## src/rtl/mem_access_ctrl_pkg.sv

```systemverilog
// rtl/mem_access_ctrl_pkg.sv - shared size codes, FSM states and lane constants for the load/store sequencer
package mac_defs;

    typedef enum logic [1:0] {
        SZ_BYTE = 2'd0,
        SZ_HALF = 2'd1,
        SZ_WORD = 2'd2,
        SZ_ILL  = 2'd3
    } size_e;

    typedef enum logic [2:0] {
        ST_IDLE  = 3'd0,
        ST_RD    = 3'd1,
        ST_MERGE = 3'd2,
        ST_WR    = 3'd3,
        ST_DONE  = 3'd4,
        ST_ERR   = 3'd5
    } state_e;

    localparam logic [31:0] LANE_BYTE_MASK = 32'h0000_00ff;
    localparam logic [31:0] LANE_HALF_MASK = 32'h0000_ffff;

    // An access is illegal when its size code is reserved or its offset breaks natural alignment.
    function automatic logic access_illegal(input size_e bhw, input logic [1:0] off);
        logic r;
        case (bhw)
            SZ_BYTE: r = 1'b0;
            SZ_HALF: r = off[0];
            SZ_WORD: r = (off != 2'b00);
            default: r = 1'b1;
        endcase
        return r;
    endfunction

endpackage

```

## src/rtl/mac_lane_unit.sv

```systemverilog
// rtl/mac_lane_unit.sv - combinational little-endian lane extract/extend and store merge
module mac_lane_unit
    import mac_defs::*;
(
    input  logic [31:0] i_word,
    input  size_e       i_bhw,
    input  logic [1:0]  i_offset,
    input  logic        i_sext,
    input  logic [31:0] i_wdata,
    output logic [31:0] o_load,
    output logic [31:0] o_merged
);

    logic [4:0]  w_byte_sh;
    logic [4:0]  w_half_sh;
    logic [7:0]  w_byte;
    logic [15:0] w_half;

    assign w_byte_sh = {i_offset, 3'b000};
    assign w_half_sh = {i_offset[1], 4'b0000};
    assign w_byte    = i_word[w_byte_sh +: 8];
    assign w_half    = i_word[w_half_sh +: 16];

    // Select the addressed lane for loads and splice the store lane into the word for merges.
    always_comb begin
        o_load   = '0;
        o_merged = i_word;
        case (i_bhw)
            SZ_BYTE: begin
                o_load   = {{24{i_sext & w_byte[7]}}, w_byte};
                o_merged = (i_word & ~(LANE_BYTE_MASK << w_byte_sh))
                         | ((i_wdata & LANE_BYTE_MASK) << w_byte_sh);
            end
            SZ_HALF: begin
                o_load   = {{16{i_sext & w_half[15]}}, w_half};
                o_merged = (i_word & ~(LANE_HALF_MASK << w_half_sh))
                         | ((i_wdata & LANE_HALF_MASK) << w_half_sh);
            end
            SZ_WORD: begin
                o_load   = i_word;
                o_merged = i_wdata;
            end
            default: begin
            end
        endcase
    end

endmodule

```

## src/rtl/mem_access_ctrl.sv

```systemverilog
// rtl/mem_access_ctrl.sv - single-outstanding load/store sequencer with read-modify-write sub-word stores
module mem_access_ctrl
    import mac_defs::*;
#(
    parameter int ADDR_W = 32,
    parameter int DATA_W = 32
) (
    input  logic              clk,
    input  logic              rst_n,
    input  logic              req_valid,
    output logic              req_ready,
    input  logic              req_we,
    input  logic [1:0]        req_bhw,
    input  logic              req_sext,
    input  logic [ADDR_W-1:0] req_addr,
    input  logic [DATA_W-1:0] req_wdata,
    output logic              resp_valid,
    output logic [DATA_W-1:0] resp_rdata,
    output logic              resp_err,
    output logic              busy,
    output logic              mem_req,
    output logic              mem_we,
    output logic [ADDR_W-3:0] mem_addr,
    output logic [DATA_W-1:0] mem_wdata,
    input  logic [DATA_W-1:0] mem_rdata,
    input  logic              mem_ack
);

    state_e            r_state;
    state_e            w_next;
    logic              w_accept;
    size_e             w_req_bhw;
    logic              w_req_illegal;
    logic              w_word_store;

    logic              r_we;
    logic              r_sext;
    size_e             r_bhw;
    logic [1:0]        r_off;
    logic [DATA_W-1:0] r_wdata;
    logic [DATA_W-1:0] r_word;
    logic [ADDR_W-3:0] r_mem_addr;
    logic [DATA_W-1:0] r_mem_wdata;
    logic [DATA_W-1:0] w_load;
    logic [DATA_W-1:0] w_merged;

    assign w_req_bhw     = size_e'(req_bhw);
    assign w_req_illegal = access_illegal(w_req_bhw, req_addr[1:0]);
    assign w_word_store  = req_we && (w_req_bhw == SZ_WORD);

    mac_lane_unit u_lane (
        .i_word   (r_word),
        .i_bhw    (r_bhw),
        .i_offset (r_off),
        .i_sext   (r_sext),
        .i_wdata  (r_wdata),
        .o_load   (w_load),
        .o_merged (w_merged)
    );

    // State register; reset abandons any access in flight without a response.
    always_ff @(posedge clk) begin
        if (!rst_n) r_state <= ST_IDLE;
        else        r_state <= w_next;
    end

    // Next-state and handshake outputs decoded from the current state.
    always_comb begin
        w_next     = r_state;
        w_accept   = 1'b0;
        req_ready  = 1'b0;
        mem_req    = 1'b0;
        mem_we     = 1'b0;
        resp_valid = 1'b0;
        resp_err   = 1'b0;
        case (r_state)
            ST_IDLE: begin
                req_ready = 1'b1;
                if (req_valid) begin
                    w_accept = 1'b1;
                    if (w_req_illegal)     w_next = ST_ERR;
                    else if (w_word_store) w_next = ST_WR;
                    else                   w_next = ST_RD;
                end
            end
            ST_RD: begin
                mem_req = 1'b1;
                if (mem_ack) w_next = r_we ? ST_MERGE : ST_DONE;
            end
            ST_MERGE: w_next = ST_WR;
            ST_WR: begin
                mem_req = 1'b1;
                mem_we  = 1'b1;
                if (mem_ack) w_next = ST_DONE;
            end
            ST_DONE: begin
                resp_valid = 1'b1;
                w_next     = ST_IDLE;
            end
            ST_ERR: begin
                resp_valid = 1'b1;
                resp_err   = 1'b1;
                w_next     = ST_IDLE;
            end
            default: w_next = ST_IDLE;
        endcase
    end

    // Request fields latch on accept so memory-side outputs stay stable for the whole access.
    always_ff @(posedge clk) begin
        if (!rst_n) begin
            r_we        <= 1'b0;
            r_sext      <= 1'b0;
            r_bhw       <= SZ_BYTE;
            r_off       <= '0;
            r_wdata     <= '0;
            r_word      <= '0;
            r_mem_addr  <= '0;
            r_mem_wdata <= '0;
        end else begin
            if (w_accept) begin
                r_we       <= req_we;
                r_sext     <= req_sext;
                r_bhw      <= w_req_bhw;
                r_off      <= req_addr[1:0];
                r_wdata    <= req_wdata;
                r_mem_addr <= req_addr[ADDR_W-1:2];
                if (w_word_store) r_mem_wdata <= req_wdata;
            end
            if ((r_state == ST_RD) && mem_ack) r_word <= mem_rdata;
            if (r_state == ST_MERGE)           r_mem_wdata <= w_merged;
        end
    end

    assign mem_addr   = r_mem_addr;
    assign mem_wdata  = r_mem_wdata;
    assign resp_rdata = ((r_state == ST_DONE) && !r_we) ? w_load : '0;
    assign busy       = (r_state != ST_IDLE) | (req_valid & req_ready);

endmodule

```

## config.mk

```make
export PLATFORM = asap7
export DESIGN_NAME = mem_access_ctrl
export DESIGN_NICKNAME = d
export VERILOG_FILES = /design/src/rtl/mem_access_ctrl_pkg.sv /design/src/rtl/mac_lane_unit.sv /design/src/rtl/mem_access_ctrl.sv
export SDC_FILE = /design/constraint.sdc
export NUM_CORES = 1
export LEC_CHECK = 0
export BUFFER_PORTS_ARGS = -buffer_cell BUFx2_ASAP7_75t_R
export CAP_MARGIN = 5
export CORE_ASPECT_RATIO = 1.2
export CORE_MARGIN = 2
export CORE_UTILIZATION = 30
export CORNER = BC
export CTS_CLUSTER_DIAMETER = 50
export DETAILED_ROUTE_END_ITERATION = 10
export GPL_TIMING_DRIVEN = 1
export PLACE_DENSITY_LB_ADDON = 0.3
export SYNTH_ARGS = -nofsm -noshare
export SYNTH_HDL_FRONTEND = slang
export SYNTH_SLANG_ARGS = --single-unit
export TNS_END_PERCENT = 100
```

## constraint.sdc

```tcl
# times in ps, capacitances in fF
create_clock -name clk -period 200 [get_ports clk]
set_input_delay 10 -clock clk [delete_from_list [all_inputs] [get_ports clk]]
set_output_delay 10 -clock clk [all_outputs]
set_load 0.5 [all_outputs]
```

==> results of run 1 <==
## area by class of cell
cell class                      count  area [sq um]  area share, %
Clock inverter                      4        0.3937         0.2493
Multi-Input combinational cell    529         56.34          35.68
Clock buffer                       26         6.211          3.934
Tap cell                          150         4.374          2.770
Sequential cell                   135         39.41          24.96
Timing Repair Buffer              608         46.55          29.49
Inverter                          104         4.607          2.918
## worst reg2reg max path, stage by stage (launching register included)
cell	delay, ps
DFFHQNx1	42
BUFx3	17
AND4x2	31
NAND3x2	17
NAND2x2	31
OA211x2	28
AO32x2	20
## how the worst max path moves through the flow
stage          startpoint              to  cells past startpoint  slack, ps
6_report         r_off[1]  resp_rdata[21]                      5        -50
5_1_grt          r_off[1]  resp_rdata[21]                      6        -55
4_1_cts          r_off[1]  resp_rdata[21]                      5        -52
3_5_place_dp     r_off[0]   mem_wdata[19]                      5          2
3_3_place_gp     r_off[1]   resp_rdata[7]                      7          2
2_1_floorplan  r_state[0]   mem_wdata[18]                      7         10
## per-layer routing
metal / up-vias / track usage, % / share of wire [%]
M1: 4075 / - / -
M2: 5530 / 17.67 / 38
M3: 575 / 16.11 / 48
M4: 152 / 3.009 / 8.7
M5: 0 / 3.431 / 5.8
M6: 0 / 0 / 0
M7: - / 0 / 0
## repair_timing
action / 4_1_cts / 5_1_grt
gates cloned: 3 / 1
endpoints found under the hold margin: 135 / 80
setup endpoints to repair: 33 / 54
pin swaps: 16 / 3
resized for setup: 38 / 5
setup buffers: 2 / 5
hold buffers: 243 / 106
## cells by family after synthesis
kind of cell | Yosys count | synth area share, %
AO/OA/AOI/OAI | 310 | 33.85
AND/OR/NAND/NOR | 216 | 18.77
buffers and inverters | 176 | 9.932
flip-flops | 135 | 37.45
## power groups by stage
stage | combinational [mW] | clock [mW] | sequential (mW)
after floorplan | 0.562 | 0 | 1.25
after detailed placement | 0.744 | 0 | 1.27
after global routing | 1.00 | 1.40 | 1.25
final | 0.961 | 1.36 | 1.24
after CTS | 0.895 | 1.37 | 1.24
after global placement | 0.743 | 0 | 1.27
## flip-flops by register name, summed over array words and instances, names as in the netlist, 2 cells and up
register,cells
mem_addr,30
mem_wdata,32
r_bhw,2
r_off,2
r_state,3
r_wdata,32
r_word,32
## Yosys cell counts, types with 5 or more instances
library cell / count / share of area, %
NOR2x1: 21 / 1.7
AOI211x1: 5 / 0.83
BUFx2: 51 / 3.5
BUFx3: 15 / 1.2
OR3x1: 17 / 1.4
OAI21x1: 12 / 1.3
AND2x2: 9 / 0.75
AOI21x1: 12 / 1.3
OA211x2: 134 / 15
INVx1: 102 / 4.2
AO32x2: 8 / 1.0
AO32x1: 5 / 0.55
DFFHQNx1: 135 / 37
OR2x2: 49 / 4.1
AND3x1: 32 / 2.7
NAND2x1: 65 / 5.4
OA222x2: 7 / 1.2
OR4x1: 11 / 1.1
AO21x1: 31 / 2.6
OAI22x1: 13 / 1.8
OA21x2: 76 / 7.4
## per-stage QoR
step	worst slack, ps	utilization [%]	TNS [ps]
6_report	-50.09	45.84	-1483
5_1_grt	-55.28	45.84	-1679
4_1_cts	-52.09	43.37	-1559
3_5_place_dp	1.731	35.89	0
3_3_place_gp	1.627	35.89	0
2_1_floorplan	9.626	-	0
==> impl_metrics.ini, run 1 <==
[synthesis]
ys.flop_type = DFFHQNx1
synth-seq-cells = 135
seq_area_frac_synth_pct = 37.45
synth.avg_cell_area_sq_um = 0.1256
netlist_instances = 837
syn_area_sq_um = 105.1
yosys.cell_types.count = 35
synth_nets = 941
async_flop_share_pct = 0
yosys_warnings = 1

[timing]
slew_headroom_pct = 75.37
whs_ps = 2.373
grt_setup_unrepaired = true
fin_skew_ps = 7.299
final.min_clock_period_ps = 250.1
tightestPinTransition_ps = 78.82
setup_slack_ps = -50.09
fmax_ghz = 3.999
post-route-period-util_pct = 125.0
setup_viol = 32
final-max-slew-violation-count = 0
finalHoldViolCount = 0

[outcome]
status = finished with violations
violations = negative setup slack

[setup_path]
reg2reg_depth = 6
cp_max_fo = 8
worst_setup_path_start_kind = register
rrSetupSlack_ps = 5
critPathArrivalTime_ps = 240
r2r-end = mem_wdata[18]
criticalPathCategory = reg2out
cp-end-kind = output pin
worst-path-buf-inv = 1
rr_startpoint = r_state[2]
cp_slowest_cell = DFFHQNx2
worstPathCellList = OA211x2, OA21x2, OA211x2, OA21x2, BUFx3
cp.required_ps = 190
max_stage_delay_ps = 53
crit_family = compound AO/OA/AOI/OAI gates

[final_layout]
stdcell_count = 1556
num-fill-cells = 1805
layout_common_cells = BUFx2 (536), OA211x2 (135), DFFHQNx1 (132)
fin_area_sq_um = 157.9
nets = 1499
area.growth.synth_to_final_pct = 50.22
antenna_cells = 0
final_common_cell = BUFx2
drive_gt1_share_pct = 67.28

[power_and_ir_drop]
total_power_mw = 3.566
p_leak_nw = 107.2
combPwrFrac_pct = 27.0
peakVddDrop_v = 0.006430
p_sw_share_pct = 26.95
p_int_mw = 2.605
p_seq_share_pct = 34.9
p_switching_mw = 0.9610
clkPwrFrac_pct = 38.2
power_density_nw_per_um2 = 22590

[placement]
gp_congestion = 0.5818
place_area_sq_um = 123.6
dp_hpwl_um = 2601
placed_cells = 1166
port_buffers = 203

[detailed_routing]
drtAntennaViolNets = 0
dr_wl_m3_um = 1763
avgViaCountPerCell = 6.640
vias = 10332
drt_iter0_markers = 205
wire_per_inst_um = 2.382
drc_errors = 0
wl_m4_um = 321
finalWirelength_um = 3706
m2_length_um = 1405
first_pass_iters = 4

[clocking]
clock_sinks = 135
htreeDepth = 4
cts_tree = built
cts_root_buffer = BUFx4
clock_latency_ps = 66
numCtsBuffers = 17
cts.clk_slew.worst_paths_ps = 13
cts.path.max_buffers = 2

[hold_path]
hold_depth = 5
min_to = r_word[2]
hold_start = mem_rdata[2]
hp-class = in2reg

[die]
fp-row-count = 75
die_width_um = 21.09
start_util_pct = 30.51
io_pins = 204
core_sq_um = 344.5
die_area_sq_um = 516.7
die_h_um = 24.50

[global_route]
overflow = 0
grtUsageTotal_pct = 8.231
grt_pass1_wl_um = 5240
grt_max_degree = 55
grt_pass1_vias = 9310

[flow_run]
maxCapViolCount = 0
(Power assumes the default switching activity.)
==> run 2, diff against run 1 <==
ABC_AREA = 1   (was unset)
CORE_MARGIN = unset   (was 2)
RECOVER_POWER = 100   (was unset)
==> run 2 against run 1 <==
The run ends with negative hold slack, negative setup slack unresolved. Clock power rose by 22%. Fmax is 1.9% lower. Global-route usage grew 1.1 points.
==> impl_metrics.ini, run 2 <==
[outcome]
violations = negative hold slack, negative setup slack
status = finished with violations

[setup_path]
worstSetupStartpoint = r_state[0]
critPathArrivalTime_ps = 245
cp_slowest_cell = DFFHQNx1
cp.depth = 6
rr_startpoint = r_state[2]
rrSetupSlack_ps = -22
worst-path-buf-inv = 3
r2r-end = r_wdata[1]
cp-end-kind = output pin
criticalPathCategory = reg2out
cp_max_fo = 5
worstPathCellList = BUFx3, INVx2, OR4x2, AO21x2, AOI21x1, BUFx3
crit_family = flip-flops
cp.required_ps = 190
cpMostUsedCell = BUFx3
reg2reg_depth = 10
max_stage_delay_ps = 45
worst_setup_path_start_kind = register
crit_end = resp_rdata[24]

[detailed_routing]
top_layer_used = M5
m2_length_um = 1521
drt_iter0_markers = 156
wire_per_inst_um = 2.258
avgViaCountPerCell = 6.449
wl_m4_um = 344
drtAntennaViolNets = 0
finalWirelength_um = 4102
drc_errors = 0
vias = 11717
first_pass_iters = 4
dr_wl_m3_um = 2105

[power_and_ir_drop]
p_leak_nw = 129.5
power_density_nw_per_um2 = 31400
peakVddDrop_v = 0.01182

[timing]
final.min_clock_period_ps = 254.9
fin_skew_ps = 19.48
grt_setup_unrepaired = true
setup_viol = 154
final.setup.tns_ps = -2826
slew_headroom_pct = 68.04
post-route-period-util_pct = 127.5
fmax_ghz = 3.923
setup_slack_ps = -54.92
finalHoldViolCount = 11
tightestPinTransition_ps = 102.3
final-max-slew-violation-count = 0
whs_ps = -4.374

[clocking]
clock_latency_ps = 73
cts.path.max_buffers = 2
cts.clk_slew.worst_paths_ps = 12
cts_tree = built
numCtsBuffers = 17
cts_root_buffer = BUFx8
clock_sinks = 135
htreeDepth = 4

[global_route]
overflow = 0
grtUsageTotal_pct = 9.376
grt_pass1_vias = 10634
grt_pass1_wl_um = 5719
grt_max_degree = 53

[final_layout]
nets = 1746
area.growth.synth_to_final_pct = 53.80
antenna_cells = 0
final_common_cell = BUFx2
drive_gt1_share_pct = 56.07
fin_util_pct = 46.88
layout_common_cells = BUFx2 (491), INVx1 (167), OA21x2 (131), DFFHQNx1 (131), AOI21x1 (109)

[synthesis]
synth.most_common_cell = INVx1
synth.avg_cell_area_sq_um = 0.1193
async_flop_share_pct = 0
synth_common_cells = INVx1 (172), DFFHQNx1 (135), OA21x2 (131)
netlist_instances = 1029
syn_area_sq_um = 122.8
yosys_warnings = 1
synth_nets = 1133
ys_top_cells_by_area = DFFHQNx1 (32%), OA21x2 (11%), AOI21x1 (10%), OAI21x1 (8.4%), NAND2x1 (7.0%)
yosys.cell_types.count = 31
seq_area_frac_synth_pct = 32.07
yosysTopAreaCell = DFFHQNx1
synth-seq-cells = 135
ys.flop_type = DFFHQNx1
yosys.area.top_type_share_pct = 32.07

[die]
die_h_um = 24.16
die_area_sq_um = 494.4
fp-row-count = 81
io_pins = 204
core_sq_um = 402.7
start_util_pct = 30.48
die_width_um = 20.47

[hold_path]
hp-class = in2reg

[placement]
port_buffers = 203
gp_congestion = 0.5610
dp_hpwl_um = 2777

[flow_run]
maxCapViolCount = 0
## run 2: logic make-up after synthesis
| logic type | Yosys count | share of synthesized area (%) |
|---|---|---|
| buf+inv | 252 | 11.91 |
| flops | 135 | 32.07 |
| simple gates | 220 | 17.62 |
| compound gates | 422 | 38.40 |
## run 2: how the worst min path moves through the flow
stage / start / endpoint / cells after the start
2_1_floorplan: req_wdata[0] / mem_wdata[0] / 2
3_3_place_gp: req_addr[22] / mem_addr[20] / 2
3_5_place_dp: req_addr[18] / mem_addr[16] / 2
4_1_cts: req_addr[16] / mem_addr[14] / 4
5_1_grt: req_wdata[10] / mem_wdata[10] / 6
6_report: req_valid / mem_wdata[25] / 7
## run 2: repair_timing
action                                  CTS  global route
pin swaps                                34            44
cloned                                    4            17
endpoints found under the setup margin   33           114
hold buffers                            288            66
hold endpoints to repair                135            56
setup buffers                            20            49
resized for setup                        81           124
## run 2: cell type report
class	instances	area [sq um]
timing repair buffer	666	58.04
clock inverter	6	0.4957
multi-input combinational	642	69.98
tap	162	4.724
sequential	135	39.42
fill	2052	213.9
clock buffer	26	7.669
inverter	180	8.471
## run 2: routing by layer
layer / up-vias / global-route usage [%]
M2: 6356 / 19.59
M7: - / 0
M5: 0 / 2.880
M3: 662 / 20.10
M6: 0 / 0
M4: 115 / 2.883
M1: 4584 / -
## run 2: per-stage QoR
| stage | hold slack (ps) | setup slack [ps] | cells | power, mW | instance area (sq um) |
|---|---|---|---|---|---|
| floorplan | 14.52 | 12.40 | 1029 | 3.148 | 122.8 |
| global placement | 27.02 | -4.153 | 1379 | 3.577 | 142.1 |
| detailed placement | 27.11 | -7.021 | 1379 | 3.584 | 142.1 |
| CTS | -14.25 | -43.37 | 1723 | 5.519 | 175.5 |
| global route | 0.2949 | -57.18 | 1817 | 6.082 | 188.8 |
| finish | -4.374 | -54.92 | 1817 | 5.929 | 188.8 |
## run 2: worst reg2reg max path: cells and delay by family (launching register included)
family / cells / stage delay (ps)
buffers and inverters: 7 / 103
DFF: 1 / 42
AOI/OAI and AO/OA: 1 / 17
and+or+nand+nor: 2 / 36
## run 2: where the power goes
part           switching, mW  internal, mW
Combinational           1.40          1.32
Clock                  0.524          1.13
Sequential             0.149          1.40
